File: src/rtl/iic_pkg.sv
// rtl/iic_pkg.sv - shared types and constants for the I2C target
// Purpose: state encoding, ACK/NACK bit values, register-address byte-count bound.
// Ports: none (package).
package iic_pkg;

  typedef enum logic [3:0] {
    ST_IDLE,
    ST_DEV,
    ST_DEV_ACK,
    ST_ADDR,
    ST_ADDR_ACK,
    ST_WDATA,
    ST_WDATA_ACK,
    ST_RDATA,
    ST_RACK,
    ST_IGNORE
  } iic_state_t;

  localparam logic IIC_ACK  = 1'b0;
  localparam logic IIC_NACK = 1'b1;

  // Only 1 or 2 pointer bytes make sense; anything else falls back to 2.
  function automatic logic [1:0] addr_bytes_clamp(input logic [1:0] n);
    return (n == 2'd1) ? 2'd1 : 2'd2;
  endfunction

endpackage

File: src/rtl/iic_line_sync.sv
// rtl/iic_line_sync.sv - SCL/SDA synchronizer and bus-condition detector
// Purpose: 2-FF synchronizers plus one history stage for edge/START/STOP pulses.
// Ports:
//   clk, rstn           - system clock, async active-low reset
//   scl, sda_in         - raw bus pins
//   sda_s               - synchronized SDA level
//   scl_rise, scl_fall  - single-cycle SCL edge pulses
//   start_det, stop_det - single-cycle START / STOP pulses
module iic_line_sync (
  input  logic clk,
  input  logic rstn,
  input  logic scl,
  input  logic sda_in,
  output logic sda_s,
  output logic scl_rise,
  output logic scl_fall,
  output logic start_det,
  output logic stop_det
);

  logic scl_m, scl_s, scl_d;
  logic sda_m, sda_d;

  // Idle bus is high, so reset every stage to 1 to avoid phantom edges.
  always_ff @(posedge clk or negedge rstn) begin
    if (!rstn) begin
      scl_m <= 1'b1;
      scl_s <= 1'b1;
      scl_d <= 1'b1;
      sda_m <= 1'b1;
      sda_s <= 1'b1;
      sda_d <= 1'b1;
    end else begin
      scl_m <= scl;
      scl_s <= scl_m;
      scl_d <= scl_s;
      sda_m <= sda_in;
      sda_s <= sda_m;
      sda_d <= sda_s;
    end
  end

  assign scl_rise  =  scl_s & ~scl_d;
  assign scl_fall  = ~scl_s &  scl_d;
  // SCL must be high both before and after the SDA edge to qualify.
  assign start_det =  scl_s &  scl_d &  sda_d & ~sda_s;
  assign stop_det  =  scl_s &  scl_d & ~sda_d &  sda_s;

endmodule

File: src/rtl/iic_slave_driver.sv
// rtl/iic_slave_driver.sv - I2C target with 8/16-bit register pointer and 8-bit data
// Purpose: decodes START/STOP/device/pointer/data and drives a local register port.
// Ports:
//   clk, rstn                        - system clock, async active-low reset
//   scl, sda_in                      - bus pins (raw)
//   sda_out, sda_out_en              - open-drain SDA drive (sda_out is always 0)
//   reg_addr                         - register pointer
//   reg_wr_en, reg_wr_data           - one-cycle write strobe and data
//   reg_rd_en, reg_rd_data           - one-cycle read request, data valid 1 clk later
//   busy                             - START..STOP window
//   byte_over                        - pulse after each ACK/NACK clock
module iic_slave_driver
  import iic_pkg::*;
#(
  parameter logic [7:0] DEVICE_ID = 8'h56,
  parameter logic [1:0] ADDR_BYTE = 2'd2
) (
  input  logic        clk,
  input  logic        rstn,
  input  logic        scl,
  input  logic        sda_in,
  output logic        sda_out,
  output logic        sda_out_en,
  output logic [15:0] reg_addr,
  output logic        reg_wr_en,
  output logic [7:0]  reg_wr_data,
  output logic        reg_rd_en,
  input  logic [7:0]  reg_rd_data,
  output logic        busy,
  output logic        byte_over
);

  localparam logic [1:0] NB = addr_bytes_clamp(ADDR_BYTE);

  logic       sda_s, scl_rise, scl_fall, start_det, stop_det;
  iic_state_t state;
  logic [3:0] bit_cnt;
  logic [7:0] rx_sh, tx_sh, rx_byte;
  logic [1:0] addr_cnt;
  logic       rw, rx_ack, rd_pend;
  logic [15:0] next_addr;

  iic_line_sync u_sync (
    .clk       (clk),
    .rstn      (rstn),
    .scl       (scl),
    .sda_in    (sda_in),
    .sda_s     (sda_s),
    .scl_rise  (scl_rise),
    .scl_fall  (scl_fall),
    .start_det (start_det),
    .stop_det  (stop_det)
  );

  assign sda_out   = 1'b0;
  assign rx_byte   = {rx_sh[6:0], sda_s};
  // Single-byte pointers wrap within the low byte.
  assign next_addr = (NB == 2'd1) ? {8'h00, reg_addr[7:0] + 8'd1} : reg_addr + 16'd1;

  always_ff @(posedge clk or negedge rstn) begin
    if (!rstn) begin
      state       <= ST_IDLE;
      bit_cnt     <= 4'd0;
      rx_sh       <= 8'h00;
      tx_sh       <= 8'h00;
      addr_cnt    <= 2'd0;
      rw          <= 1'b0;
      rx_ack      <= 1'b0;
      rd_pend     <= 1'b0;
      sda_out_en  <= 1'b0;
      reg_addr    <= 16'h0000;
      reg_wr_en   <= 1'b0;
      reg_wr_data <= 8'h00;
      reg_rd_en   <= 1'b0;
      busy        <= 1'b0;
      byte_over   <= 1'b0;
    end else begin
      reg_wr_en <= 1'b0;
      reg_rd_en <= 1'b0;
      byte_over <= 1'b0;
      // Register file answers one cycle after the request.
      rd_pend   <= reg_rd_en;
      if (rd_pend) tx_sh <= reg_rd_data;

      // Bus conditions win over any data edge seen in the same cycle.
      if (start_det) begin
        state      <= ST_DEV;
        bit_cnt    <= 4'd0;
        sda_out_en <= 1'b0;
        busy       <= 1'b1;
      end else if (stop_det) begin
        state      <= ST_IDLE;
        sda_out_en <= 1'b0;
        busy       <= 1'b0;
      end else begin
        case (state)
          ST_DEV: begin
            if (scl_rise) begin
              rx_sh   <= rx_byte;
              bit_cnt <= bit_cnt + 4'd1;
            end else if (scl_fall && bit_cnt == 4'd8) begin
              rw <= rx_sh[0];
              if (rx_sh[7:1] == DEVICE_ID[7:1]) begin
                sda_out_en <= 1'b1;
                state      <= ST_DEV_ACK;
              end else begin
                state <= ST_IGNORE;
              end
            end
          end
          ST_DEV_ACK: begin
            if (scl_rise && rw) begin
              reg_rd_en <= 1'b1;
            end else if (scl_fall) begin
              sda_out_en <= rw ? ~tx_sh[7] : 1'b0;
              bit_cnt    <= 4'd0;
              addr_cnt   <= 2'd0;
              byte_over  <= 1'b1;
              state      <= rw ? ST_RDATA : ST_ADDR;
            end
          end
          ST_ADDR: begin
            if (scl_rise) begin
              rx_sh   <= rx_byte;
              bit_cnt <= bit_cnt + 4'd1;
            end else if (scl_fall && bit_cnt == 4'd8) begin
              reg_addr   <= (NB == 2'd1) ? {8'h00, rx_sh} : {reg_addr[7:0], rx_sh};
              addr_cnt   <= addr_cnt + 2'd1;
              sda_out_en <= 1'b1;
              state      <= ST_ADDR_ACK;
            end
          end
          ST_ADDR_ACK: begin
            if (scl_fall) begin
              sda_out_en <= 1'b0;
              bit_cnt    <= 4'd0;
              byte_over  <= 1'b1;
              state      <= (addr_cnt == NB) ? ST_WDATA : ST_ADDR;
            end
          end
          ST_WDATA: begin
            if (scl_rise) begin
              rx_sh   <= rx_byte;
              bit_cnt <= bit_cnt + 4'd1;
              if (bit_cnt == 4'd7) begin
                reg_wr_en   <= 1'b1;
                reg_wr_data <= rx_byte;
              end
            end else if (scl_fall && bit_cnt == 4'd8) begin
              sda_out_en <= 1'b1;
              state      <= ST_WDATA_ACK;
            end
          end
          ST_WDATA_ACK: begin
            if (scl_fall) begin
              sda_out_en <= 1'b0;
              reg_addr   <= next_addr;
              bit_cnt    <= 4'd0;
              byte_over  <= 1'b1;
              state      <= ST_WDATA;
            end
          end
          ST_RDATA: begin
            // The MSB was put on the bus when this state was entered.
            if (scl_rise) begin
              bit_cnt <= bit_cnt + 4'd1;
            end else if (scl_fall) begin
              if (bit_cnt == 4'd8) begin
                sda_out_en <= 1'b0;
                state      <= ST_RACK;
              end else begin
                sda_out_en <= ~tx_sh[6];
                tx_sh      <= {tx_sh[6:0], 1'b0};
              end
            end
          end
          ST_RACK: begin
            if (scl_rise) begin
              rx_ack <= (sda_s == IIC_ACK);
              if (sda_s == IIC_ACK) begin
                reg_addr  <= next_addr;
                reg_rd_en <= 1'b1;
              end
            end else if (scl_fall) begin
              byte_over <= 1'b1;
              bit_cnt   <= 4'd0;
              if (rx_ack) begin
                sda_out_en <= ~tx_sh[7];
                state      <= ST_RDATA;
              end else begin
                state <= ST_IGNORE;
              end
            end
          end
          ST_IDLE, ST_IGNORE: ;
          default: state <= ST_IDLE;
        endcase
      end
    end
  end

endmodule

File: config.mk
export PLATFORM = asap7
export DESIGN_NAME = iic_slave_driver
export DESIGN_NICKNAME = d
export VERILOG_FILES = /design/src/rtl/iic_pkg.sv /design/src/rtl/iic_line_sync.sv /design/src/rtl/iic_slave_driver.sv
export SDC_FILE = /design/constraint.sdc
export NUM_CORES = 1
export LEC_CHECK = 0
export ABC_AREA = 1
export ABC_CLOCK_PERIOD_IN_PS = 380
export BUFFER_PORTS_ARGS = -buffer_cell BUFx2_ASAP7_75t_R
export CORE_MARGIN = 1.5
export CORE_UTILIZATION = 65
export CORNER = BC
export CTS_CLUSTER_SIZE = 14
export DETAILED_ROUTE_END_ITERATION = 10
export PLACE_DENSITY = 0.87
export RECOVER_POWER = 25
export SLEW_MARGIN = 20
export SYNTH_ARGS = -nofsm -noshare
export SYNTH_HDL_FRONTEND = slang
export SYNTH_HIERARCHICAL = 1
export SYNTH_MINIMUM_KEEP_SIZE = 0
export SYNTH_SLANG_ARGS = --single-unit
File: constraint.sdc
# times in ps, capacitances in fF
create_clock -name clk -period 380 [get_ports clk]
set_input_delay 0 -clock clk [delete_from_list [all_inputs] [get_ports clk]]
set_output_delay 0 -clock clk [all_outputs]
set_load 0.5 [all_outputs]
; ---- Word level (Yosys, flattened, before mapping)
; Index checks and enable logic that the tools add are counted.
; W data, S select, Z words.
[totals]
ram_bits = 0
out_inout_bits = 30
input_bits = 12
mem_count = 0
latch_bits = 0
elab_cells = 191
regBits = 64
mem_bits_ro = 0
[classes]
n_shift = 0
multipliers = 0
n_div = 0
reduce_logical = 22
addsub = 3
magnitude_cmp = 0
n_eq_ne = 45
n_bitwise = 16
mux = 84
[ops]
columns = cell, n
row1 = $mux W4, 25
row2 = $mux W16, 5
row3 = $ne A4 B4 Y1 const B, 17
row4 = $mux W8, 7
row5 = $pmux W16 S3, 1
row6 = $pmux W4 S9, 1
row7 = $mux W1, 34
row8 = $eq A4 B3 Y1 const B, 5
row9 = $add A16 B1 Y16 const B, 1
row10 = $ne A2 B2 Y1 const B, 8
row11 = $pmux W4 S4, 1
row12 = $reduce_and A16 Y1, 1
row13 = $reduce_and A5 Y1, 3
row14 = $reduce_and A14 Y1, 1
row15 = $eq A4 B4 Y1 const B, 3
row16 = $ne A3 B3 Y1 const B, 3
row17 = $not A1 Y1, 9
row18 = $eq A4 B2 Y1 const B, 2
row19 = $mux W2, 4
row20 = $ne A4 B1 Y1 const B, 2
row21 = $reduce_and A4 Y1, 2
row22 = $reduce_and A8 Y1, 1
row23 = $reduce_bool A8 Y1, 1
row24 = $and A1 B1 Y1, 7
row25 = other kinds (21), 26

; ---- Logic depth before layout (Yosys ltp)
; Gate-level depths: netlist (run 1).
[depth]
depth_word = 8
ltp_mapped = 13
depth_no_buf = 11

; ---- Cells and area by module
; Netlist (run 1), hierarchy kept.
[modules_own_cells]
columns = mod, cells_per_inst, seq_area_each_um2, n_inst, area_each_um2
row1 = iic_slave_driver, 499, 21.987, 1, 62.913
row2 = iic_line_sync, 20, 2.274, 1, 3.426

; ---- Least setup slack after synthesis (run 1)
; OpenSTA, ideal clock, no wires.
[synth_path]
path_type = register to register
start = register u_sync.scl_d
end = register tx_sh[2]
slack_ps = 124.6
setup_ps = 15.4
path_buffers = 3
required_ps = 364.6
arrival_time_ps = 240.0
stages_incl_launch_ff = 13
period_less_slack_ps = 255.4
path_cell_list = DFFASRHQNx1 -> INVx5 -> NAND2x2 -> NOR2x1 -> BUFx2 -> NOR2x2 -> INVx1 -> OR4x1 -> BUFx2 -> BUFx3 -> NOR2x1 -> AOI21x1 -> OAI21x1
[synth_via]
word_cells_on_any_way = 13
classes_between = mux: 5 / bitwise: 8
[synth_rtl]
columns = item, line
row1 = start: declaration, iic_line_sync.sv:21  ; logic scl_m, scl_s, scl_d;
row2 = start signal: assignment, iic_line_sync.sv:36  ; scl_d <= scl_s;
row3 = $and A1 B1 Y1 (3 in a row), iic_line_sync.sv:46  ; assign start_det = scl_s & scl_d & sda_d & ~sda_s;
row4 = named net start_det, iic_slave_driver.sv:35  ; logic sda_s, scl_rise, scl_fall, start_det, stop_det;
row5 = $mux W8, iic_slave_driver.sv:86  ; if (start_det) begin
row6 = end signal: assignment, iic_slave_driver.sv:83  ; if (rd_pend) tx_sh <= reg_rd_data;
row7 = end signal: assignment, iic_slave_driver.sv:173  ; tx_sh <= {tx_sh[6:0], 1'b0};
row8 = end: declaration, iic_slave_driver.sv:38  ; logic [7:0] rx_sh, tx_sh, rx_byte;
; The timed path passes the listed nets, and every way through them passes these cells.
; A chain may end at the register's enable or synchronous reset.

; ---- Worst setup path in the final report (run 1)
[layout_path]
start = register u_sync.scl_d
end = register tx_sh[3]
; The elaborated chain is that of the path after synthesis.

==> results.py, run 1 <==
metrics = {
    "clocking": {
        "clockBufferDepth": 2,
        "insertion_delay_ps": 49,
        "htree_levels": 3,
        "postCtsSetupBuffers": 0,
        "root_buffer": "BUFx2",
        "cts_tree": "done",
        "numCtsBuffers": 9,
        "cts_sinks": 64,
        "clk_pin_slew_ps": 31,
        "cts_resized": 0,
    },
    "setup_path": {
        "path_max_fanout": 16,
        "timing.rr.start": "u_sync/scl_d$_DFF_PN1_",
        "cp-start-kind": "flip-flop",
        "worstSetupPathType": "reg -> reg",
        "critPathArrivalTime_ps": 349,
        "cp.required_ps": 422,
        "critPathCaptureType": "flip-flop",
        "worstSetupStartpoint": "u_sync/scl_d$_DFF_PN1_",
    },
    "placed_design": {
        "place_congestion": 0.5756,
        "dp_hpwl_um": 903.2,
        "place_area_um2": 72.23,
        "io_buffers": 40,
    },
    "floorplanning": {
        "ioPinCount": 42,
        "start_util": 0.6795,
        "row_count": 36,
        "die_w_um": 13.10,
        "die_h_um": 13.10,
        "die_area_um2": 171.7,
        "core-area_um2": 97.63,
    },
    "logic_synthesis": {
        "syn-cell-area_um2": 66.34,
        "syn_inst": 519,
        "seq_area_frac_synth": 0.3657,
        "synth.avg_cell_area_um2": 0.1278,
        "ys_types": 33,
        "synth_warnings": 33,
        "ys_ff_latch": 64,
    },
    "cells_and_area": {
        "diodes": 0,
        "finalNetCount": 662,
        "final_cell_mix": "91 x NOR2x1, 84 x BUFx2, 73 x INVx1",
        "final_common_cell": "NOR2x1",
        "drive_above_1_share": 0.2229,
        "fin_area_um2": 76.30,
        "area_growth_syn_to_layout_pct": 15.01,
    },
    "global_routing": {
        "grt_max_degree": 65,
        "grt_overflow": 0,
        "grtUsageTotal": 0.09066,
        "grt_pass1_vias": 4420,
        "grt_pass1_wl_um": 2024,
    },
    "drt": {
        "wl_per_cell_um": 1.660,
        "ant_nets": 0,
        "drc": 0,
        "drt_first_iter_violations": 62,
        "wl_um": 1207,
        "vias": 4620,
        "viasPerCell": 6.355,
        "routed-wl-m4_um": 114,
        "first_pass_iters": 3,
        "wl_m2_um": 441,
        "m3_length_um": 625,
    },
    "sta": {
        "final_hold_viol_count": 0,
        "finalSetupTns_ps": 0,
        "min_period_ps": 306.8,
        "fmax_mhz": 3259,
        "slew-limit-headroom": 0.3125,
        "maxSlewViolCount": 0,
        "grt_setup_unrepaired": "no",
        "tightest_slew_ps": 220.0,
        "setup_viol": 0,
        "period_share": 0.8074,
        "clock_skew_ps": 5.436,
    },
    "status": {
        "outcome": "finished clean",
    },
    "min_path": {
        "timing.hold.worst.class": "in -> async",
    },
    "power": {
        "p_total_mw": 1.115,
        "cellPowerDensity_nw_per_um2": 14610,
        "cellLeakagePower_nw": 39.58,
        "max-vdd-ir-drop_v": 0.005838,
    },
    "run": {
        "maxCapViolCount": 0,
    },
}
## synthesized netlist by cell type (all sizes together)
cell,number,share of area
AND2,16,0.021
AO21,34,0.045
OAI21,44,0.077
AND3,10,0.013
BUF,18,0.029
AOI21,31,0.055
OR2,1,0.0013
XOR2,9,0.022
NOR3,8,0.021
INV,83,0.059
TIELO,1,0.00066
AO221,1,0.0022
OR4,1,0.0015
OA21,8,0.012
OR3,2,0.0026
NAND3,13,0.031
DFFASRHQN,64,0.37
AOI22,2,0.0044
TIEHI,2,0.0013
NOR2,93,0.12
NAND2,77,0.11
OAI22,1,0.0022
## layout make-up
| type | instances | area (µm²) |
|---|---|---|
| inverter | 83 | 3.922 |
| fill | 486 | 21.33 |
| tap | 72 | 2.100 |
| clock buffer | 9 | 0.6561 |
| timing repair buffer | 76 | 5.555 |
| sequential | 64 | 24.26 |
| tie | 65 | 2.843 |
| multi-input combinational | 351 | 36.10 |
| clock inverter | 7 | 0.8602 |
## per-layer routing
metal  up-vias  part of all wire  GRT usage
M1        1813                 -          -
M2        2501              0.37     0.2043
M3         270              0.52     0.1903
M4          36             0.094    0.02689
M5           0             0.022    0.01988
M6           0                 0          0
M7           -                 0          0
## path summary, 6_finish.rpt
path | end | cells after the start | slack (ps)
hold reg to reg | u_sync/scl_s$_DFF_PN1_ | 1 | 28
setup / recovery | tx_sh[3]$_DFF_PN0_ | 8 | 73
min in group clk | u_sync/sda_m$_DFF_PN1_ | 6 | 7
setup reg to reg | tx_sh[3]$_DFF_PN0_ | 8 | 73
max in group asynchronous | u_sync/sda_d$_DFF_PN1_ | 2 | 304
hold / removal | bit_cnt[1]$_DFFE_PN0P_ | 2 | 2
## per-stage QoR
| stage | instances | worst slack, ps | hold slack (ps) | util |
|---|---|---|---|---|
| 2_1_floorplan | 581 | 124.6 | -25.79 | - |
| 4_1_cts | 727 | 77.10 | 5.242 | 0.7815 |
| 6_report | 727 | 73.19 | 2.116 | 0.7815 |
| 3_5_place_dp | 676 | 83.63 | 1.140 | 0.7398 |
| 5_1_grt | 727 | 66.91 | 5.372 | 0.7815 |
| 3_3_place_gp | 676 | 92.11 | 1.214 | 0.7398 |
## sequential cells by signal, indices dropped and copies added, names as in the netlist, 2 cells and up
signal	cells
reg_addr	16
bit_cnt	4
rx_sh	8
tx_sh	8
state	4
reg_wr_data	8
addr_cnt	2
## kinds of logic after synthesis
family | after synthesis | synth area share
AND/OR/NAND/NOR | 221 | 0.3246
flip-flops | 64 | 0.3657
AO/OA/AOI/OAI | 121 | 0.1978
buffers and inverters | 101 | 0.08813
other | 3 | 0.001978
XOR/XNOR | 9 | 0.02176
## worst max-delay path, stage by stage (launching register included)
cell and delay [ps]:
DFFASRHQNx1 58, INVx5 8, NAND2x2 11, NOR2x1 22, NOR2x2 28, INVx1 21, OR4x1 74, NAND2x1 57
OAI21x1 12
## report_power, final
part / internal (mW) / switching, mW / total (mW)
clock network: 0.0460 / 0.111 / 0.157
logic: 0.232 / 0.367 / 0.600
registers: 0.281 / 0.0771 / 0.358
## timing repair
item                       4_1_cts  5_1_grt
hold endpoints to repair        31        0
setup endpoints to repair        0        0
hold buffers                    35        0
Note: power is estimated with default switching activity, not from simulation.
==> run 2: changes to the inputs <==
--- a/config.mk
+++ b/config.mk
@@ -6,14 +6,14 @@
 export NUM_CORES = 1
 export LEC_CHECK = 0
 export ABC_AREA = 1
-export ABC_CLOCK_PERIOD_IN_PS = 380
+export ABC_CLOCK_PERIOD_IN_PS = 265
 export BUFFER_PORTS_ARGS = -buffer_cell BUFx2_ASAP7_75t_R
 export CORE_MARGIN = 1.5
-export CORE_UTILIZATION = 65
+export CORE_UTILIZATION = 55
 export CORNER = BC
 export CTS_CLUSTER_SIZE = 14
 export DETAILED_ROUTE_END_ITERATION = 10
-export PLACE_DENSITY = 0.87
+export PLACE_DENSITY = 0.79
 export RECOVER_POWER = 25
 export SLEW_MARGIN = 20
 export SYNTH_ARGS = -nofsm -noshare
==> constraint.sdc (replaced) <==
# times in ps, capacitances in fF
create_clock -name clk -period 265 [get_ports clk]
set_input_delay 0 -clock clk [delete_from_list [all_inputs] [get_ports clk]]
set_output_delay 0 -clock clk [all_outputs]
set_load 0.5 [all_outputs]
==> run 2 against run 1 <==
  * Clock power grew 65%
  * First-iteration DRC count is 55% higher
  * Sequential cell count did not move
  * Clock skew fell by 2.3 ps
  * Combinational power increased by 49%
  * Highest routed layer unchanged
  * Critical path depth up 2
==> results.py, run 2 (synthesized netlist as in run 1, its figures left out) <==
metrics = {
    "status": {
        "outcome": "finished clean",
    },
    "setup_path": {
        "path_max_fanout": 17,
        "critPathCaptureType": "flip-flop",
        "cp.required_ps": 299,
        "critPathArrivalTime_ps": 292,
        "cp_common_cell": "NOR2x1",
        "slowest_stage": "DFFASRHQNx1",
        "cp-start-kind": "flip-flop",
        "critical_path.top_delay_family": "simple AND/OR/NAND/NOR gates",
        "cp_cell_sequence": "INVx4 > NAND2x2 > NOR2x1 > NOR2x2 > BUFx3 > OAI21x1 > NOR2x1 > NAND2x2 > NOR2x1 > NOR2x1",
        "path_buf_inv": 2,
        "worstSetupPathType": "reg -> reg",
        "cp_slowest_stage_delay_ps": 57,
    },
    "cells_and_area": {
        "finalNetCount": 681,
        "largest_register": "reg_addr",
        "area_growth_syn_to_layout_pct": 18.44,
        "fin_area_um2": 78.57,
        "largest_reg_flops": 16,
        "diodes": 0,
        "drive_above_1_share": 0.2463,
        "final_cell_mix": "90 x NOR2x1, 80 x BUFx2, 73 x INVx1",
        "final_common_cell": "NOR2x1",
    },
    "sta": {
        "fmax_mhz": 3872,
        "holdWs_ps": 4.339,
        "setup_slack_ps": 6.736,
        "setup_viol": 0,
        "tightest_slew_ps": 104.2,
        "final_hold_viol_count": 0,
        "maxSlewViolCount": 0,
        "grt_setup_unrepaired": "no",
        "clock_skew_ps": 3.157,
        "finalSetupTns_ps": 0,
        "period_share": 0.9746,
        "slew-limit-headroom": 0.6745,
        "min_period_ps": 258.3,
    },
    "clocking": {
        "clk_pin_slew_ps": 19,
        "root_buffer": "BUFx4",
        "cts_tree": "done",
        "clockBufferDepth": 2,
        "insertion_delay_ps": 47,
        "htree_levels": 3,
        "cts_sinks": 64,
        "numCtsBuffers": 9,
    },
    "floorplanning": {
        "start_util": 0.5603,
        "die_w_um": 13.98,
        "die_area_um2": 195.5,
        "core-area_um2": 118.4,
        "die_h_um": 13.98,
        "ioPinCount": 42,
        "row_count": 40,
    },
    "drt": {
        "wl_per_cell_um": 1.606,
        "vias": 4665,
        "m3_length_um": 600,
        "routed-wl-m4_um": 110,
        "ant_nets": 0,
        "drc": 0,
        "viasPerCell": 6.187,
        "drt_first_iter_violations": 96,
        "wl_m2_um": 473,
        "first_pass_iters": 3,
        "wl_um": 1211,
    },
    "placed_design": {
        "dp_hpwl_um": 907.8,
        "place_ws_ps": 6.107,
        "place_area_um2": 73.48,
        "io_buffers": 40,
        "place_congestion": 0.5559,
    },
    "min_path": {
        "timing.hold.worst.class": "in -> async",
    },
    "global_routing": {
        "grt_overflow": 0,
        "grt_pass1_wl_um": 2013,
        "grtUsageTotal": 0.07770,
        "grt_pass1_vias": 4326,
        "grt_max_degree": 30,
    },
    "power": {
        "cellLeakagePower_nw": 42.15,
        "cellPowerDensity_nw_per_um2": 21040,
        "max-vdd-ir-drop_v": 0.01124,
    },
    "run": {
        "maxCapViolCount": 0,
    },
}
==> run 2: cell count changes in the layout (fill, tap and decap cells not counted), moves of 2 or more <==
cell and change:
BUFx2 -4, BUFx3 +12, BUFx4 +9, BUFx6f +2
==> run 2: repair_timing <==
action	in CTS	in global routing
setup buffers	0	4
setup endpoints to repair	0	12
resized for setup	0	1
endpoints found under the hold margin	45	2
hold buffers	37	2
==> run 2: worst register-to-register path: stages, from the launching register on <==
cell and delay, ps:
DFFASRHQNx1 57, INVx4 13, NAND2x2 9, NOR2x1 22
NOR2x2 17, BUFx3 24, OAI21x1 17, NOR2x1 17
NAND2x2 35, NOR2x1 25, NOR2x1 9
==> run 2: final cells by class <==
class / count / area, µm²
clock buffers: 9 / 0.9185
clock inverters: 7 / 0.8748
fillers: 629 / 39.82
inverters: 83 / 3.922
multi-input cells: 351 / 36.16
flip-flops and latches: 64 / 24.26
well taps: 80 / 2.333
tie cells: 65 / 2.843
repair buffers: 95 / 7.261
==> run 2: path summary, 6_finish.rpt <==
check	cells after the start	slack, ps	to	startpoint
hold / removal	5	4	u_sync/scl_m$_DFF_PN1_	rstn
setup / recovery	10	7	reg_addr[12]$_DFFE_PN0P_	u_sync/scl_s$_DFF_PN1_
max in group asynchronous	5	225	reg_wr_data[2]$_DFFE_PN0P_	rstn
hold reg to reg	1	32	u_sync/sda_s$_DFF_PN1_	u_sync/sda_m$_DFF_PN1_
min in group clk	6	11	u_sync/scl_m$_DFF_PN1_	scl
setup reg to reg	10	7	reg_addr[12]$_DFFE_PN0P_	u_sync/scl_s$_DFF_PN1_
==> run 2: routing by layer <==
metal / vias up / track usage / part of all wire
M1: 1851 / - / -
M5: 0 / 0.01745 / 0.021
M4: 32 / 0.02043 / 0.091
M7: - / 0 / 0
M3: 238 / 0.1580 / 0.50
M6: 0 / 0 / 0
M2: 2544 / 0.1818 / 0.39
==> run 2: per-stage QoR <==
step           total power [mW]  instances    util
6_report                  1.653        754  0.6637
5_1_grt                   1.720        754  0.6637
4_1_cts                   1.648        748  0.6586
3_5_place_dp              1.377        695  0.6207
3_3_place_gp              1.362        695  0.6207
2_1_floorplan             1.271        581       -
==> run 2: where the power goes <==
group	internal, mW	leakage [nW]	total, mW	switching, mW
combinational	0.351	34.0	0.893	0.542
sequential	0.403	6.92	0.502	0.0984
clock	0.100	1.20	0.259	0.158
==> run 3: changes to the inputs <==
--- a/config.mk
+++ b/config.mk
@@ -9,11 +9,12 @@
 export ABC_CLOCK_PERIOD_IN_PS = 265
 export BUFFER_PORTS_ARGS = -buffer_cell BUFx2_ASAP7_75t_R
 export CORE_MARGIN = 1.5
-export CORE_UTILIZATION = 55
+export CORE_UTILIZATION = 56
 export CORNER = BC
+export CTS_BUF_LIST = BUFx4_ASAP7_75t_R
 export CTS_CLUSTER_SIZE = 14
 export DETAILED_ROUTE_END_ITERATION = 10
-export PLACE_DENSITY = 0.79
+export PLACE_DENSITY = 0.8
 export RECOVER_POWER = 25
 export SLEW_MARGIN = 20
 export SYNTH_ARGS = -nofsm -noshare
==> run 3 against run 2 <==
  * Critical path depth is 1 higher
  * Clock power is 11% lower
  * Critical path type unchanged
  * Critical endpoint unchanged
  * Global-route usage hardly changed
  * Register-to-register slack better by 6 ps
  * Count of clock-buffer cells in the layout stayed put
  * Worst hold slack worse by 2.4 ps
  * Wire length is 2.9% lower
  * First-iteration DRC count is 30% lower
  * Largest cell class unchanged
  * Fmax is 2.6% higher
  * Setup slack better by 6.4 ps
==> results.py, run 3 (synthesized netlist as in run 1, its figures left out) <==
metrics = {
    "status": {
        "outcome": "finished clean",
    },
    "global_routing": {
        "top_usage_layer": "M2",
        "grt_pass1_wl_um": 2041,
        "use_m3": 0.1523,
        "m2_usage": 0.1854,
        "grtUsageTotal": 0.07788,
        "grt_util_m4": 0.02053,
        "grt_max_degree": 40,
        "grt_overflow": 0,
        "grt_pass1_vias": 4450,
    },
    "floorplanning": {
        "die_area_um2": 192.8,
        "ioPinCount": 42,
        "row_count": 39,
        "die_h_um": 13.88,
        "start_util": 0.5804,
        "die_w_um": 13.88,
        "core-area_um2": 114.3,
    },
    "clocking": {
        "clk_pin_slew_ps": 16,
        "htree_levels": 3,
        "clockBufferDepth": 2,
        "cts_tree": "done",
        "cts_sinks": 64,
        "numCtsBuffers": 9,
        "insertion_delay_ps": 47,
        "root_buffer": "BUFx4",
    },
    "cells_and_area": {
        "diodes": 0,
        "finalNetCount": 671,
        "largest_reg_flops": 16,
        "drive_above_1_share": 0.2364,
        "area_growth_syn_to_layout_pct": 16.51,
        "fill_cells": 618,
        "final_cell_mix": "89 x NOR2x1, 73 x INVx1, 72 x BUFx2",
        "final_common_cell": "NOR2x1",
        "largest_register": "reg_addr",
    },
    "setup_path": {
        "critPathArrivalTime_ps": 286,
        "worstSetupPathType": "reg -> reg",
        "worstSetupStartpoint": "u_sync/scl_s$_DFF_PN1_",
        "path_max_fanout": 17,
        "timing.rr.start": "u_sync/scl_s$_DFF_PN1_",
        "critPathCaptureType": "flip-flop",
        "cp.required_ps": 299,
        "cp-start-kind": "flip-flop",
    },
    "sta": {
        "min_period_ps": 251.8,
        "final_hold_viol_count": 0,
        "setup_viol": 0,
        "tightest_slew_ps": 129.0,
        "grt_setup_unrepaired": "no",
        "clock_skew_ps": 3.148,
        "period_share": 0.9503,
        "slew-limit-headroom": 0.5968,
        "fmax_mhz": 3971,
        "finalSetupTns_ps": 0,
        "maxSlewViolCount": 0,
    },
    "run": {
        "maxCapViolCount": 0,
    },
    "drt": {
        "ant_nets": 0,
        "wl_um": 1176,
        "vias": 4693,
        "viasPerCell": 6.325,
        "drt_first_iter_violations": 67,
        "first_pass_iters": 3,
        "drc": 0,
        "wl_per_cell_um": 1.585,
    },
    "power": {
        "max-vdd-ir-drop_v": 0.009114,
        "cellPowerDensity_nw_per_um2": 20900,
        "cellLeakagePower_nw": 40.93,
        "p_total_mw": 1.616,
    },
    "placed_design": {
        "dp_hpwl_um": 911.1,
        "place_congestion": 0.5832,
        "io_buffers": 40,
    },
    "min_path": {
        "min_from": "reg_rd_data[2]",
        "timing.hold.worst.class": "in -> reg",
    },
}
## run 3: per-stage QoR
stage               setup WS, ps  area, µm²  hold slack (ps)  utilization  std cells
floorplan                  9.602      69.05           -25.79            -        581
global route               3.533      77.29           0.4545       0.6762        742
finish                     13.17      77.29            1.955       0.6762        742
detailed placement         13.71      73.51            1.297       0.6432        694
global placement           18.43      73.51            1.148       0.6432        694
CTS                        11.23      77.16           0.5593       0.6751        741
## run 3: final timing paths
kind / endpoint / slack, ps / depth (start not counted)
min: tx_sh[2]$_DFF_PN0_ / 2 / 6
min in group asynchronous: tx_sh[2]$_DFF_PN0_ / 7 / 5
max: reg_addr[12]$_DFFE_PN0P_ / 13 / 11
min reg2reg: u_sync/scl_s$_DFF_PN1_ / 32 / 1
max reg2reg: reg_addr[12]$_DFFE_PN0P_ / 13 / 11
max in group asynchronous: u_sync/sda_d$_DFF_PN1_ / 198 / 5
## run 3: worst max-delay path, cell delays in order, from the launching register on
cell and delay, ps:
DFFASRHQNx1 57, INVx4 13, NOR2x1 14, INVx3 11, NOR2x1 10, INVx1 12
NOR2x1 15, OAI21x1 22, NOR2x1 17, NAND2x2 35, NOR2x1 19, NOR2x1 9
## run 3: timing repair
item	4_1_cts	5_1_grt
hold endpoints to repair	35	0
setup buffers	0	1
hold buffers	31	0
resized for setup	0	2
endpoints found under the setup margin	0	1
## run 3: cell type report
type,instances,area [µm²],share of cell area
Clock buffer,9,0.9185,0.01188
Clock inverter,7,0.4666,0.006037
Inverter,83,3.922,0.05075
Multi-Input combinational cell,351,36.22,0.4686
Sequential cell,64,24.26,0.3139
Tap cell,78,2.274,0.02943
Tie cell,65,2.843,0.03679
Timing Repair Buffer,85,6.386,0.08263
## run 3: per-layer routing
layer / wire length [µm] / part of all wire
M2: 466 / 0.40
M3: 578 / 0.49
M4: 102 / 0.087
M5: 28 / 0.024
M6: 0 / 0
M7: 0 / 0
## run 3: power breakdown
part | leakage [nW] | internal [mW] | switching (mW)
logic | 33.0 | 0.344 | 0.536
registers | 6.92 | 0.404 | 0.100
clock network | 0.978 | 0.0918 | 0.140
total | 40.9 | 0.840 | 0.775
